[config.mk]
export PLATFORM = ihp-sg13g2
export DESIGN_NAME = mux8_rr_arbiter
export DESIGN_NICKNAME = d
export VERILOG_FILES = /design/src/rtl/mux8_rr_arbiter.sv
export SDC_FILE = /design/constraint.sdc
export NUM_CORES = 1
export LEC_CHECK = 0
export BUFFER_PORTS_ARGS = -buffer_cell sg13g2_buf_2
export CORE_MARGIN = 20
export CORE_UTILIZATION = 52
export DETAILED_ROUTE_END_ITERATION = 8
export PLACE_DENSITY_LB_ADDON = 0.15
export SYNTH_ARGS = -nofsm -noshare
export SYNTH_HDL_FRONTEND = slang
export SYNTH_SLANG_ARGS = --single-unit
export TNS_END_PERCENT = 100
[constraint.sdc]
create_clock -name clk -period 2.05 [get_ports clk]
set_input_delay 0.41 -clock clk [delete_from_list [all_inputs] [get_ports clk]]
set_output_delay 0.41 -clock clk [all_outputs]
set_load 0.02 [all_outputs]
[src/rtl/mux8_rr_arbiter.sv]
// ----------------------------------------------------------------------------
// mux8_rr_arbiter
//
// Round-robin arbiter for eight requesters with a 1-bit 8:1 datapath mux.
// The granted requester keeps ownership for at most MAX_BEATS transfers,
// or until it drops its request. At least one IDLE cycle always separates
// two grants.
//
// Parameters
//   MAX_BEATS  maximum transfers per grant (1..15)
//
// Ports
//   clk        clock; all state changes on its rising edge
//   rst        synchronous, active-high reset
//   req[7:0]   request lines, one per requester
//   data_in    one data bit per requester (8:1 datapath inputs)
//   out_ready  sink accepts the current beat
//   gnt[7:0]   registered one-hot grant
//   out_sel    registered index of the granted requester (held in IDLE)
//   out_valid  busy AND req[out_sel]
//   out_data   data_in[out_sel] while busy, else 0
//   busy       high while a grant is active
// ----------------------------------------------------------------------------
module mux8_rr_arbiter #(
    parameter int MAX_BEATS = 4
) (
    input  logic       clk,
    input  logic       rst,
    input  logic [7:0] req,
    input  logic [7:0] data_in,
    input  logic       out_ready,
    output logic [7:0] gnt,
    output logic [2:0] out_sel,
    output logic       out_valid,
    output logic       out_data,
    output logic       busy
);

    localparam logic [0:0] IDLE = 1'b0;
    localparam logic [0:0] BUSY = 1'b1;

    localparam logic [3:0] LAST_BEAT = 4'(MAX_BEATS - 1);

    logic [0:0] state_reg,    state_next;
    logic [2:0] last_reg,     last_next;
    logic [3:0] beat_cnt_reg, beat_cnt_next;
    logic [7:0] gnt_reg,      gnt_next;
    logic [2:0] out_sel_reg,  out_sel_next;

    // ------------------------------------------------------------------
    // Round-robin search.
    // rot_req[k] is the request of requester (last+1+k) mod 8, so the
    // lowest set bit of rot_req is the winner. For k=7 the index wraps
    // back to last itself, which lets a lone persistent requester win again.
    // ------------------------------------------------------------------
    logic [7:0] rot_req;
    logic [2:0] win_off;
    logic [2:0] winner;
    logic [7:0] winner_onehot;

    genvar gi;
    generate
        for (gi = 0; gi < 8; gi++) begin : g_rot
            logic [2:0] idx;
            assign idx         = last_reg + 3'(gi + 1);
            assign rot_req[gi] = req[idx];
        end

        for (gi = 0; gi < 8; gi++) begin : g_onehot
            assign winner_onehot[gi] = (winner == 3'(gi));
        end
    endgenerate

    always_comb begin
        win_off = 3'd0;
        // Descending scan so the lowest set offset wins.
        for (int k = 7; k >= 0; k--) begin
            if (rot_req[k]) begin
                win_off = 3'(k);
            end
        end
        winner = last_reg + win_off + 3'd1;
    end

    // ------------------------------------------------------------------
    // Datapath and handshake. Reset gates the combinational outputs so
    // nothing looks active (and no transfer happens) during a reset cycle,
    // even if the registers still hold BUSY.
    // ------------------------------------------------------------------
    logic owner_req;
    logic transfer;
    logic release_now;

    assign busy        = (state_reg == BUSY) && !rst;
    assign owner_req   = req[out_sel_reg];
    assign out_valid   = busy && owner_req;
    assign out_data    = busy ? data_in[out_sel_reg] : 1'b0;
    assign transfer    = out_valid && out_ready;
    // Release when the owner withdraws, or on the final allowed transfer.
    assign release_now = busy && (!owner_req || (transfer && (beat_cnt_reg == LAST_BEAT)));

    assign gnt     = gnt_reg;
    assign out_sel = out_sel_reg;

    // ------------------------------------------------------------------
    // Next-state logic
    // ------------------------------------------------------------------
    always_comb begin
        state_next    = state_reg;
        last_next     = last_reg;
        beat_cnt_next = beat_cnt_reg;
        gnt_next      = gnt_reg;
        out_sel_next  = out_sel_reg;

        case (state_reg)
            IDLE: begin
                if (|req) begin
                    state_next    = BUSY;
                    out_sel_next  = winner;
                    gnt_next      = winner_onehot;
                    beat_cnt_next = 4'd0;
                end
            end
            BUSY: begin
                if (release_now) begin
                    // out_sel is left alone so the datapath select holds.
                    state_next    = IDLE;
                    last_next     = out_sel_reg;
                    gnt_next      = 8'd0;
                    beat_cnt_next = 4'd0;
                end else if (transfer) begin
                    beat_cnt_next = beat_cnt_reg + 4'd1;
                end
            end
            default: begin
                state_next = IDLE;
                gnt_next   = 8'd0;
            end
        endcase
    end

    // ------------------------------------------------------------------
    // State registers. last resets to 7 so the first search starts at 0.
    // ------------------------------------------------------------------
    always_ff @(posedge clk) begin
        if (rst) begin
            state_reg    <= IDLE;
            last_reg     <= 3'd7;
            beat_cnt_reg <= 4'd0;
            gnt_reg      <= 8'd0;
            out_sel_reg  <= 3'd0;
        end else begin
            state_reg    <= state_next;
            last_reg     <= last_next;
            beat_cnt_reg <= beat_cnt_next;
            gnt_reg      <= gnt_next;
            out_sel_reg  <= out_sel_next;
        end
    end

endmodule

# After elaboration in Yosys (flattened, before gate mapping)
# Index checks and enable logic that the tools add are counted.
[word_totals] reg_bits=19 in_bits=19 word_cells=89
[classes] n_addsub=10 magnitude_cmp=9 eq_ne=11 muxes=39 n_bitwise=1 reduce_logical=14
[ops] operator="less-than comparator 3 x 4 -> 1 bit (second input constant)" n=9
[ops] operator="binary-select mux 1 bit (select 3 bit)" n=10
[ops] operator="2-to-1 mux 3 bit" n=8
[ops] operator="2-to-1 mux 8 bit" n=2
[ops] operator="case mux 8 bit (2 select lines)" n=1
[ops] operator="2-to-1 mux 1 bit" n=13
[ops] operator="adder 3 bit (second input constant)" n=4
[ops] operator="== test 3 bit (second input constant)" n=4
[ops] operator="2-to-1 mux 4 bit" n=3
[ops] operator="case mux 4 bit (2 select lines)" n=1
[ops] operator="AND reduction 2 bit" n=4
[ops] operator="OR reduction 8 bit" n=1
[ops] operator="adder 3 x 1 -> 3 bit (second input constant)" n=2
[ops] operator="adder 3 x 2 -> 3 bit (second input constant)" n=2
[ops] operator="== test 3 x 2 -> 1 bit (second input constant)" n=2
[ops] operator="logical AND 1 bit" n=5
[ops] operator="adder 4 x 1 -> 4 bit (second input constant)" n=1
[ops] operator="== test 4 x 2 -> 1 bit (second input constant)" n=1
[ops] operator="adder 3 bit" n=1
[ops] operator="== test 3 x 1 -> 1 bit (second input constant)" n=1
[ops] operator="zero test 3 bit" n=1
[ops] operator="inequality test 3 x 1 -> 1 bit (second input constant)" n=1
[ops] operator="zero test 1 bit" n=2
[ops] operator="inequality test 2 x 1 -> 1 bit (second input constant)" n=1
[ops] operator="other kinds (4)" n=4

# Logic depth before layout (Yosys ltp)
# Gate-level depths: netlist of run 1.
[depth] depth_word=15 mapped_depth=10 depth_no_buf=9

# Worst setup path before layout of run 1
# Ideal clock, no wire load.
[synth_path] kind="in2reg" start="input req[3]" end="register gnt_reg[4] (netlist: gnt[4])" setup_ns=0.129 arrival_time_ns=1.637 setup_slack_ns=0.284 path_stages=9 path_cell_list="buf_2 mux4_1 or3_1 a221oi_1 or3_1 a221oi_1 nand2b_2 xnor2_1 o21ai_1"
[synth_via] elab_chain_len=15 word_cells_on_any_way=41
[synth_lines] item="from (decl)" line="29" text="input logic [7:0] req,"
[synth_lines] item="binary-select mux 1 bit (select 3 bit)" line="66" text="assign rot_req[gi] = req[idx];"
[synth_lines] item="2-to-1 mux 1 bit (not written as such)" line="66"
[synth_lines] item="2-to-1 mux 3 bit (8 in series)" line="78" text="if (rot_req[k]) begin"
[synth_lines] item="adder 3 bit" line="82" text="winner = last_reg + win_off + 3'd1;"
[synth_lines] item="adder 3 x 1 -> 3 bit" line="82"
[synth_lines] item="== test 3 bit" line="70" text="assign winner_onehot[gi] = (winner == 3'(gi));"
[synth_lines] item="2-to-1 mux 8 bit" line="117" text="if (|req) begin"
[synth_lines] item="case mux 8 bit (2 select lines)" line="115" text="case (state_reg)"
[synth_lines] item="to (signal assigned)" line="156" text="gnt_reg <= gnt_next;"
[synth_lines] item="to (decl)" line="47" text="logic [7:0] gnt_reg, gnt_next;"
# Several ways; a longest one is shown, not always the timed one. The select of a mux whose other input is x is not followed.
# A chain may end at the register's enable or synchronous reset.

# Final worst setup path of run 1
[layout_path] start="register last_reg[1]" end="register out_sel_reg[2] (netlist: out_sel[2])"
[layout_via] elab_chain_len=12 word_cells_on_any_way=33
[layout_lines] item="from (decl)" line="45" text="logic [2:0] last_reg, last_next;"
[layout_lines] item="from (signal assigned)" line="154" text="last_reg <= last_next;"
[layout_lines] item="adder 3 bit or binary-select mux 1 bit (select 3 bit) (tied branches)" line="65, 66"
[layout_lines] item="binary-select mux 1 bit (select 3 bit) or 2-to-1 mux 1 bit (tied branches)" line="66"
[layout_lines] item="2-to-1 mux 1 bit (not written as such) or 2-to-1 mux 3 bit (tied branches)" line="66, 78"
[layout_lines] item="2-to-1 mux 3 bit (7 in series)" line="78"
[layout_lines] item="adder 3 bit (*)" line="82"
[layout_lines] item="adder 3 x 1 -> 3 bit (*)" line="82"
[layout_lines] item="to (signal assigned)" line="157" text="out_sel_reg <= out_sel_next;"
[layout_lines] item="to (decl)" line="48" text="logic [2:0] out_sel_reg, out_sel_next;"
# Mark *: on every way between the ends. The rest lies on a longest branch, timed or not. The select of a mux whose other input is x is not followed.

==> flow_summary.toml, run 1 <==
[detailed_routing]
via_count = 1479
vias_per_cell = 6.163
wirelength_um = 5664
drt_first_pass_iters = 4
antenna_left = 0
drc = 0
routed-wl-metal4_um = 118
wire_per_inst_um = 23.60
drt_iter0_markers = 83
wl_metal3_um = 2378
wl_metal2_um = 3167

[setup_path]
required_ns = 2.10
worst_setup_path_start_kind = "flop"
r2r_cells = 10
cpMaxStageDelayCell = "mux4_1"
critPathMaxFanout = 5
critical_path_depth = 10
end_kind = "flop"
cpMostUsedCell = "a221oi_1"
cp.buffers_inverters = 2
crit_family = "simple AND/OR/NAND/NOR gates"
cp.arrival_ns = 1.90
slowest_delay_ns = 0.30
criticalPathCategory = "flop to flop"
crit_chain = "buf_1 > mux4_1 > nor2_1 > a221oi_1 > or3_1 > a221oi_1 > nand2b_2 > xnor2_1 > buf_2 > o21ai_1"

[timing]
slew_headroom_pct = 89.04
worst_slack_ns = 0.1996
setup_viol = 0
hold_slack_ns = 0.2824
fin_crit_sh_pct = 90.27
tightest_slew_ns = 0.2749
drv_slew = 0
drv_fanout = 0
rsz0062_at_grt = "no"
post-route-min-period_ns = 1.850
finalHoldViolCount = 0
fmax_ghz = 0.5404
fin_worst_skew_ns = 0.004151
setup_tns_ns = 0

[flow_run]
cap_viol_max_count = 0

[finish]
design_area_um2 = 3446
final_cell_mix = "buf_2 (35), nand2_1 (20), o21ai_1 (19), tiehi (19), dfrbpq_1 (18)"
antenna_cells = 0
final_common_cell = "buf_2"
area_growth_pct = 14.81
layout-drive-gt1-share_pct = 20.00
nNetsFinal = 260
largest_register_ffs = 8

[floorplan]
tap-cell-count = 0
core_um2 = 5412
dieHeight_um = 116.0
die-area_um2 = 13450
die_x_um = 116.0
io_pins = 33
rows = 19
initial_core_util_pct = 55.45

[synth]
ys_types = 32
synth_seq_cells = 19
ys_warn_count = 1
yosysSeqAreaShare_pct = 31.02
synth_area_um2 = 3001
synth_cells = 178
synth_ff_type = "dfrbpq_1"
syn_avg_cell_area_um2 = 16.86

[clock_tree]
cts_tree = "built"
cts_root_buf = "buf_4"
hold_buffers = 0
ctsHtreeMaxLevel = 2
cts_sinks = 19
clkLatencyLatePin_ns = 0.19
path_clk_slew_ns = 0.04
cts_max_path_buffers = 2
cts_buffers = 5

[power]
swShare_pct = 26.83
power.internal_uw = 831.3
p_switching_uw = 304.9
irDropWorstVdd_uv = 2946
p_leak_nw = 139.9
power_frac_seq_pct = 50.7
pwr-share-clk_pct = 15.4
share_comb_of_total_power_pct = 34.0
p_per_area_nw_per_um2 = 329.8

[place]
gp_congestion = 0.5669
place.port_buffers = 32
place_area_um2 = 3342
place_hpwl_um = 4604
dp_slack_ns = 0.03380

[global_route]
grt_usage_pct = 5.956
antenna_found_initial = 0
grt_max_degree = 9
grt_pass1_wl_um = 9280
overflow = 0
grt_pass1_vias = 1448

[worst_hold_path]
whs_path_depth = 2
hp-class = "flop to flop"

[status]
status = "complete, no violations"
==> worst paths after layout <==
kind,from,endpoint,slack [ns]
worst min register to register,gnt[2]$_SDFFE_PP0P_,gnt[2]$_SDFFE_PP0P_,0.28
worst max-delay path,last_reg[1]$_SDFFE_PP1P_,out_sel[2]$_SDFFE_PP0P_,0.20
worst max register to register,last_reg[1]$_SDFFE_PP1P_,out_sel[2]$_SDFFE_PP0P_,0.20
worst min-delay path,gnt[2]$_SDFFE_PP0P_,gnt[2]$_SDFFE_PP0P_,0.28
==> metrics by stage <==
step | power [mW] | instances | utilization [%]
final | 1.136 | 240 | 63.66
after global routing | 1.193 | 240 | 63.66
after CTS | 1.132 | 238 | 63.19
after detailed placement | 0.9549 | 232 | 61.75
after global placement | 0.9456 | 232 | 61.75
after floorplan | 0.8781 | 196 | -
==> cell families (layout without fill, tap and decap cells) <==
family	Yosys count	after routing	synth area share, %
XOR/XNOR	8	8	3.869
multiplexers	21	21	22.13
AND/OR/NAND/NOR	72	72	21.52
flip-flops	19	19	31.02
other	1	19	0.2418
AO/OA/AOI/OAI	41	41	13.54
buffers and inverters	16	60	7.678
==> timing repair <==
action	CTS	global route
endpoints found under the setup margin	0	9
resized for setup	0	2
setup buffers	0	2
hold endpoints to repair	0	0
==> final cells by class <==
type	instances	area (um^2)
clock buffers	5	72.58
fillers	298	1967
tie cells	19	137.9
repair buffers	45	413.7
flip-flops and latches	19	932.6
multi-input cells	142	1833
inverters	9	50.80
clock inverters	1	5.443
==> cell usage after synthesis (3+ instances only) <==
library cell,count,area share [%]
and2_1,8,2.4
a21o_1,3,1.3
buf_8,3,2.4
inv_1,8,1.5
o21ai_1,19,5.7
mux4_1,14,18
a21oi_1,14,4.2
nor3_1,4,1.2
nand2_1,20,4.8
mux2_1,5,3.0
nand2b_1,11,3.3
a221oi_1,3,1.5
or3_1,3,1.3
dfrbpq_1,19,31
nand3_1,5,1.5
nand3b_1,4,1.7
nor2_1,8,1.9
xnor2_1,5,2.4
xor2_1,3,1.5
==> power by group through the flow <==
stage | Clock (mW) | Sequential [mW] | Combinational [mW]
2_1_floorplan | 0 | 0.582 | 0.296
3_3_place_gp | 0 | 0.580 | 0.366
3_5_place_dp | 0 | 0.582 | 0.373
4_1_cts | 0.180 | 0.576 | 0.375
5_1_grt | 0.191 | 0.581 | 0.422
6_report | 0.174 | 0.576 | 0.386
==> worst register-to-register path: stages, from the launching register on <==
cell	delay [ns]
dfrbpq_1	0.21
buf_1	0.17
mux4_1	0.30
nor2_1	0.13
a221oi_1	0.16
or3_1	0.18
a221oi_1	0.13
nand2b_2	0.13
xnor2_1	0.07
buf_2	0.11
o21ai_1	0.12
==> per-layer routing <==
layer	up-vias	part of all wire, %	track usage, %
Metal1	782	-	-
Metal3	30	42	8.915
Metal4	0	2.1	0
Metal5	-	0	0
Metal2	667	56	15.80
Power figures use the tool's default switching activity.
==> run 2, diff against run 1 <==
--- a/config.mk
+++ b/config.mk
@@ -10,6 +10,7 @@
 export CORE_UTILIZATION = 52
 export DETAILED_ROUTE_END_ITERATION = 8
 export PLACE_DENSITY_LB_ADDON = 0.15
+export RECOVER_POWER = 100
 export SYNTH_ARGS = -nofsm -noshare
 export SYNTH_HDL_FRONTEND = slang
 export SYNTH_SLANG_ARGS = --single-unit
==> flow_summary.toml, run 2 (synthesis results as in run 1) <==
[detailed_routing]
routed-wl-metal4_um = 114
vias_per_cell = 6.225
wirelength_um = 5670
via_count = 1494
antenna_left = 0
drt_iter0_markers = 95
drc = 0
drt_first_pass_iters = 4
wl_metal3_um = 2393
wl_metal2_um = 3162
wire_per_inst_um = 23.63

[clock_tree]
ctsHtreeMaxLevel = 2
clkLatencyLatePin_ns = 0.19
cts_root_buf = "buf_4"
cts_max_path_buffers = 2
cts_sinks = 19
path_clk_slew_ns = 0.04
hold_buffers = 0
cts_tree = "built"
cts_buffers = 5

[timing]
fin_crit_sh_pct = 90.37
rsz0062_at_grt = "no"
drv_slew = 0
fin_worst_skew_ns = 0.004926
tightest_slew_ns = 0.2731
finalHoldViolCount = 0
drv_fanout = 0
post-route-min-period_ns = 1.853
setup_viol = 0
setup_tns_ns = 0
fmax_ghz = 0.5398
slew_headroom_pct = 89.11
worst_slack_ns = 0.1974

[setup_path]
critPathMaxFanout = 5
end_kind = "flop"
crit_chain = "buf_1 > mux4_1 > nor2_1 > a221oi_1 > or3_1 > a221oi_1 > nand2b_1 > xnor2_1 > buf_2 > o21ai_1"
crit_family = "simple AND/OR/NAND/NOR gates"
cp.arrival_ns = 1.90
cpMostUsedCell = "a221oi_1"
slowest_delay_ns = 0.30
cp.buffers_inverters = 2
criticalPathCategory = "flop to flop"
required_ns = 2.10
cpMaxStageDelayCell = "mux4_1"
worst_setup_path_start_kind = "flop"

[floorplan]
die-area_um2 = 13450
tap-cell-count = 0
rows = 19
initial_core_util_pct = 55.45
io_pins = 33
dieHeight_um = 116.0
core_um2 = 5412
die_x_um = 116.0

[finish]
largest_register_ffs = 8
final_common_cell = "buf_1"
area_growth_pct = 13.60
nNetsFinal = 260
final_cell_mix = "buf_1 (22), buf_2 (21), nand2_1 (20), o21ai_1 (19), tiehi (19)"
antenna_cells = 0
layout-drive-gt1-share_pct = 13.33
fillers = 307

[global_route]
grt_pass1_vias = 1448
grt_max_degree = 9
grt_pass1_wl_um = 9280
antenna_found_initial = 0
overflow = 0
grt_usage_pct = 5.956

[place]
place.port_buffers = 32
place_hpwl_um = 4604
gp_congestion = 0.5669
dp_slack_ns = 0.03380

[flow_run]
cap_viol_max_count = 0

[power]
p_switching_uw = 304.0
irDropWorstVdd_uv = 2808
p_leak_nw = 138.8
share_comb_of_total_power_pct = 33.5
p_per_area_nw_per_um2 = 331.1
pwr-share-clk_pct = 15.5
power_frac_seq_pct = 51.0
swShare_pct = 26.93
power.internal_uw = 824.6

[worst_hold_path]
hp-class = "flop to flop"

[status]
status = "complete, no violations"
-- run 2: what timing repair did --
item	4_1_cts	5_1_grt
setup buffers	0	2
setup endpoints to repair	0	9
resized for setup	0	2
-- run 2: layout make-up --
cell class | instances | area [um^2] | share of cell area (%)
timing repair buffer | 45 | 388.3 | 11.39
clock inverter | 1 | 5.443 | 0.1597
multi-input combinational | 142 | 1822 | 53.43
tie | 19 | 137.9 | 4.045
inverter | 9 | 50.80 | 1.490
sequential | 19 | 932.6 | 27.35
clock buffer | 5 | 72.58 | 2.129
-- run 2: worst register-to-register path: cells and delay by family (launching register included) --
kind	cells	stage delay (ns)
AOI/OAI and AO/OA	3	0.41
xor gates and xnor gates	1	0.08
buffers and inverters	2	0.28
DFF	1	0.21
muxes	1	0.30
and+or+nand+nor	3	0.43
-- run 2: metal layers --
layer	track usage, %	vias to the layer above	part of all wire (%)
Metal4	0	0	2.0
Metal3	8.915	32	42
Metal1	-	783	-
Metal5	0	-	0
Metal2	15.80	679	56
-- run 2: power by group through the flow --
stage | clock, mW | combinational, mW | sequential, mW
2_1_floorplan | 0 | 0.296 | 0.582
3_3_place_gp | 0 | 0.366 | 0.580
3_5_place_dp | 0 | 0.373 | 0.582
4_1_cts | 0.180 | 0.375 | 0.576
5_1_grt | 0.191 | 0.414 | 0.580
6_report | 0.175 | 0.378 | 0.576
-- run 2: final timing paths --
path | start | endpoint | slack, ns | cells past startpoint
max | last_reg[1]$_SDFFE_PP1P_ | out_sel[2]$_SDFFE_PP0P_ | 0.20 | 10
min | gnt[2]$_SDFFE_PP0P_ | gnt[2]$_SDFFE_PP0P_ | 0.28 | 2
max reg2reg | last_reg[1]$_SDFFE_PP1P_ | out_sel[2]$_SDFFE_PP0P_ | 0.20 | 10
min reg2reg | gnt[2]$_SDFFE_PP0P_ | gnt[2]$_SDFFE_PP0P_ | 0.28 | 2
-- run 2: per-stage QoR --
| step | cell area, um^2 | utilization (%) | instances | hold slack [ns] | power (mW) |
|---|---|---|---|---|---|
| 6_report | 3409 | 62.99 | 240 | 0.2808 | 1.129 |
| 2_1_floorplan | 3132 | - | 196 | 0.2818 | 0.8781 |
| 4_1_cts | 3420 | 63.19 | 238 | 0.2868 | 1.132 |
| 3_5_place_dp | 3342 | 61.75 | 232 | 0.2761 | 0.9549 |
| 3_3_place_gp | 3342 | 61.75 | 232 | 0.2745 | 0.9456 |
| 5_1_grt | 3409 | 62.99 | 240 | 0.2968 | 1.185 |
==> run 3, diff against run 2 <==
--- a/config.mk
+++ b/config.mk
@@ -6,6 +6,7 @@
 export NUM_CORES = 1
 export LEC_CHECK = 0
 export BUFFER_PORTS_ARGS = -buffer_cell sg13g2_buf_2
+export CAP_MARGIN = 20
 export CORE_MARGIN = 20
 export CORE_UTILIZATION = 52
 export DETAILED_ROUTE_END_ITERATION = 8
==> constraint.sdc (replaced) <==
create_clock -name clk -period 2 [get_ports clk]
set_input_delay 0 -clock clk [delete_from_list [all_inputs] [get_ports clk]]
set_output_delay 0 -clock clk [all_outputs]
set_load 0.02 [all_outputs]
==> flow_summary.toml, run 3 (synthesis results as in run 1) <==
[status]
status = "complete, no violations"

[floorplan]
die-area_um2 = 13450
tap-cell-count = 0
core_um2 = 5412
dieHeight_um = 116.0
io_pins = 33
initial_core_util_pct = 55.45
rows = 19
die_x_um = 116.0

[global_route]
antenna_found_initial = 0
overflow = 0
grt_max_degree = 9
grt_pass1_wl_um = 8978
grt_pass1_vias = 1440
grt_usage_pct = 5.851

[timing]
worst_slack_ns = 0.1741
drv_fanout = 0
post-route-min-period_ns = 1.826
drv_slew = 0
finalHoldViolCount = 0
fmax_ghz = 0.5477
setup_viol = 0
setup_tns_ns = 0
rsz0062_at_grt = "no"
fin_worst_skew_ns = 0.005089
slew_headroom_pct = 90.28
tightest_slew_ns = 0.2436
fin_crit_sh_pct = 91.29

[detailed_routing]
wirelength_um = 5655
wire_per_inst_um = 23.37
antenna_left = 0
drt_iter0_markers = 108
via_count = 1469
drt_first_pass_iters = 4
vias_per_cell = 6.070
drc = 0

[place]
place_area_um2 = 3339
place_inst = 234
place.port_buffers = 32
gp_congestion = 0.5744
dp_slack_ns = 0.1021
place_hpwl_um = 4592

[flow_run]
cap_viol_max_count = 0

[power]
p_total_mw = 1.149
p_per_area_nw_per_um2 = 336.8
p_leak_nw = 140.7
irDropWorstVdd_uv = 4038

[clock_tree]
clkLatencyLatePin_ns = 0.19
path_clk_slew_ns = 0.04
cts_sinks = 19
cts_tree = "built"
cts_max_path_buffers = 2
cts_buffers = 5
cts_root_buf = "buf_4"
ctsHtreeMaxLevel = 2

[finish]
area_growth_pct = 13.72
final_cell_mix = "buf_1 (26), nand2_1 (20), buf_2 (20), o21ai_1 (19), tiehi (19)"
layoutNonFillerInstCount = 242
fillers = 293
nNetsFinal = 262
layout-drive-gt1-share_pct = 12.40
final_common_cell = "buf_1"
design_area_um2 = 3413
largest_register_ffs = 8
antenna_cells = 0

[setup_path]
required_ns = 2.06
end_kind = "flop"
cp.arrival_ns = 1.88
critPathMaxFanout = 8
criticalPathCategory = "flop to flop"
worst_setup_path_start_kind = "flop"

[worst_hold_path]
hp-class = "input port to flop"
[run 3: cell types whose count changed in the layout (fill, tap and decap cells not counted)]
cell / before / now
buf_2: 21 / 20
buf_4: 6 / 5
dlygate4sd3_1: 0 / 1
buf_8: 1 / 0
nand2b_2: 0 / 1
nand2b_1: 12 / 11
buf_1: 22 / 26
[run 3: cell type report]
type | count | area [um^2] | area share (%)
clock buffers | 5 | 72.58 | 2.127
clock inverters | 1 | 5.443 | 0.1595
inverters | 9 | 50.80 | 1.489
multi-input cells | 142 | 1827 | 53.54
flip-flops and latches | 19 | 932.6 | 27.33
tie cells | 19 | 137.9 | 4.040
repair buffers | 47 | 386.5 | 11.32
[run 3: power breakdown]
part | switching [mW] | internal, mW | total, mW
Combinational | 0.198 | 0.189 | 0.386
Sequential | 0.0262 | 0.558 | 0.584
Clock | 0.0857 | 0.0933 | 0.179
Total | 0.310 | 0.840 | 1.15
[run 3: worst paths after layout]
kind,startpoint,end,slack (ns),cells past startpoint
worst max register to register,last_reg[1]$_SDFFE_PP1P_,out_sel[2]$_SDFFE_PP0P_,0.17,10
worst max-delay path,last_reg[1]$_SDFFE_PP1P_,out_sel[2]$_SDFFE_PP0P_,0.17,10
worst min register to register,gnt[1]$_SDFFE_PP0P_,gnt[1]$_SDFFE_PP0P_,0.28,2
worst min-delay path,req[3],state_reg$_SDFF_PP0_,0.14,5
[run 3: through the flow]
| stage | hold WS (ns) | utilization, % |
|---|---|---|
| floorplan | 0.05272 | - |
| CTS | 0.1425 | 63.43 |
| global placement | 0.1725 | 61.68 |
| global route | 0.1596 | 63.06 |
| detailed placement | 0.1757 | 61.68 |
| finish | 0.1423 | 63.06 |
[run 3: worst max-delay path: stages (launching register included)]
cell      delay [ns]
dfrbpq_1        0.18
buf_2           0.16
mux4_1          0.28
or3_1           0.15
a221oi_1        0.22
or3_1           0.15
a221oi_1        0.06
nand2b_2        0.15
xnor2_1         0.12
buf_2           0.11
o21ai_1         0.11
[run 3: per-layer routing]
metal / share of wire (%) / wire [um] / GRT usage, %
Metal2: 56 / 3191 / 15.76
Metal3: 42 / 2355 / 8.575
Metal4: 1.9 / 107 / 0
Metal5: 0 / 0 / 0
[run 3: timing repair]
item | CTS | global route
setup buffers | 0 | 1
endpoints found under the hold margin | 3 | 0
hold buffers | 1 | 0
endpoints found under the setup margin | 0 | 5
gates resized for setup | 0 | 1
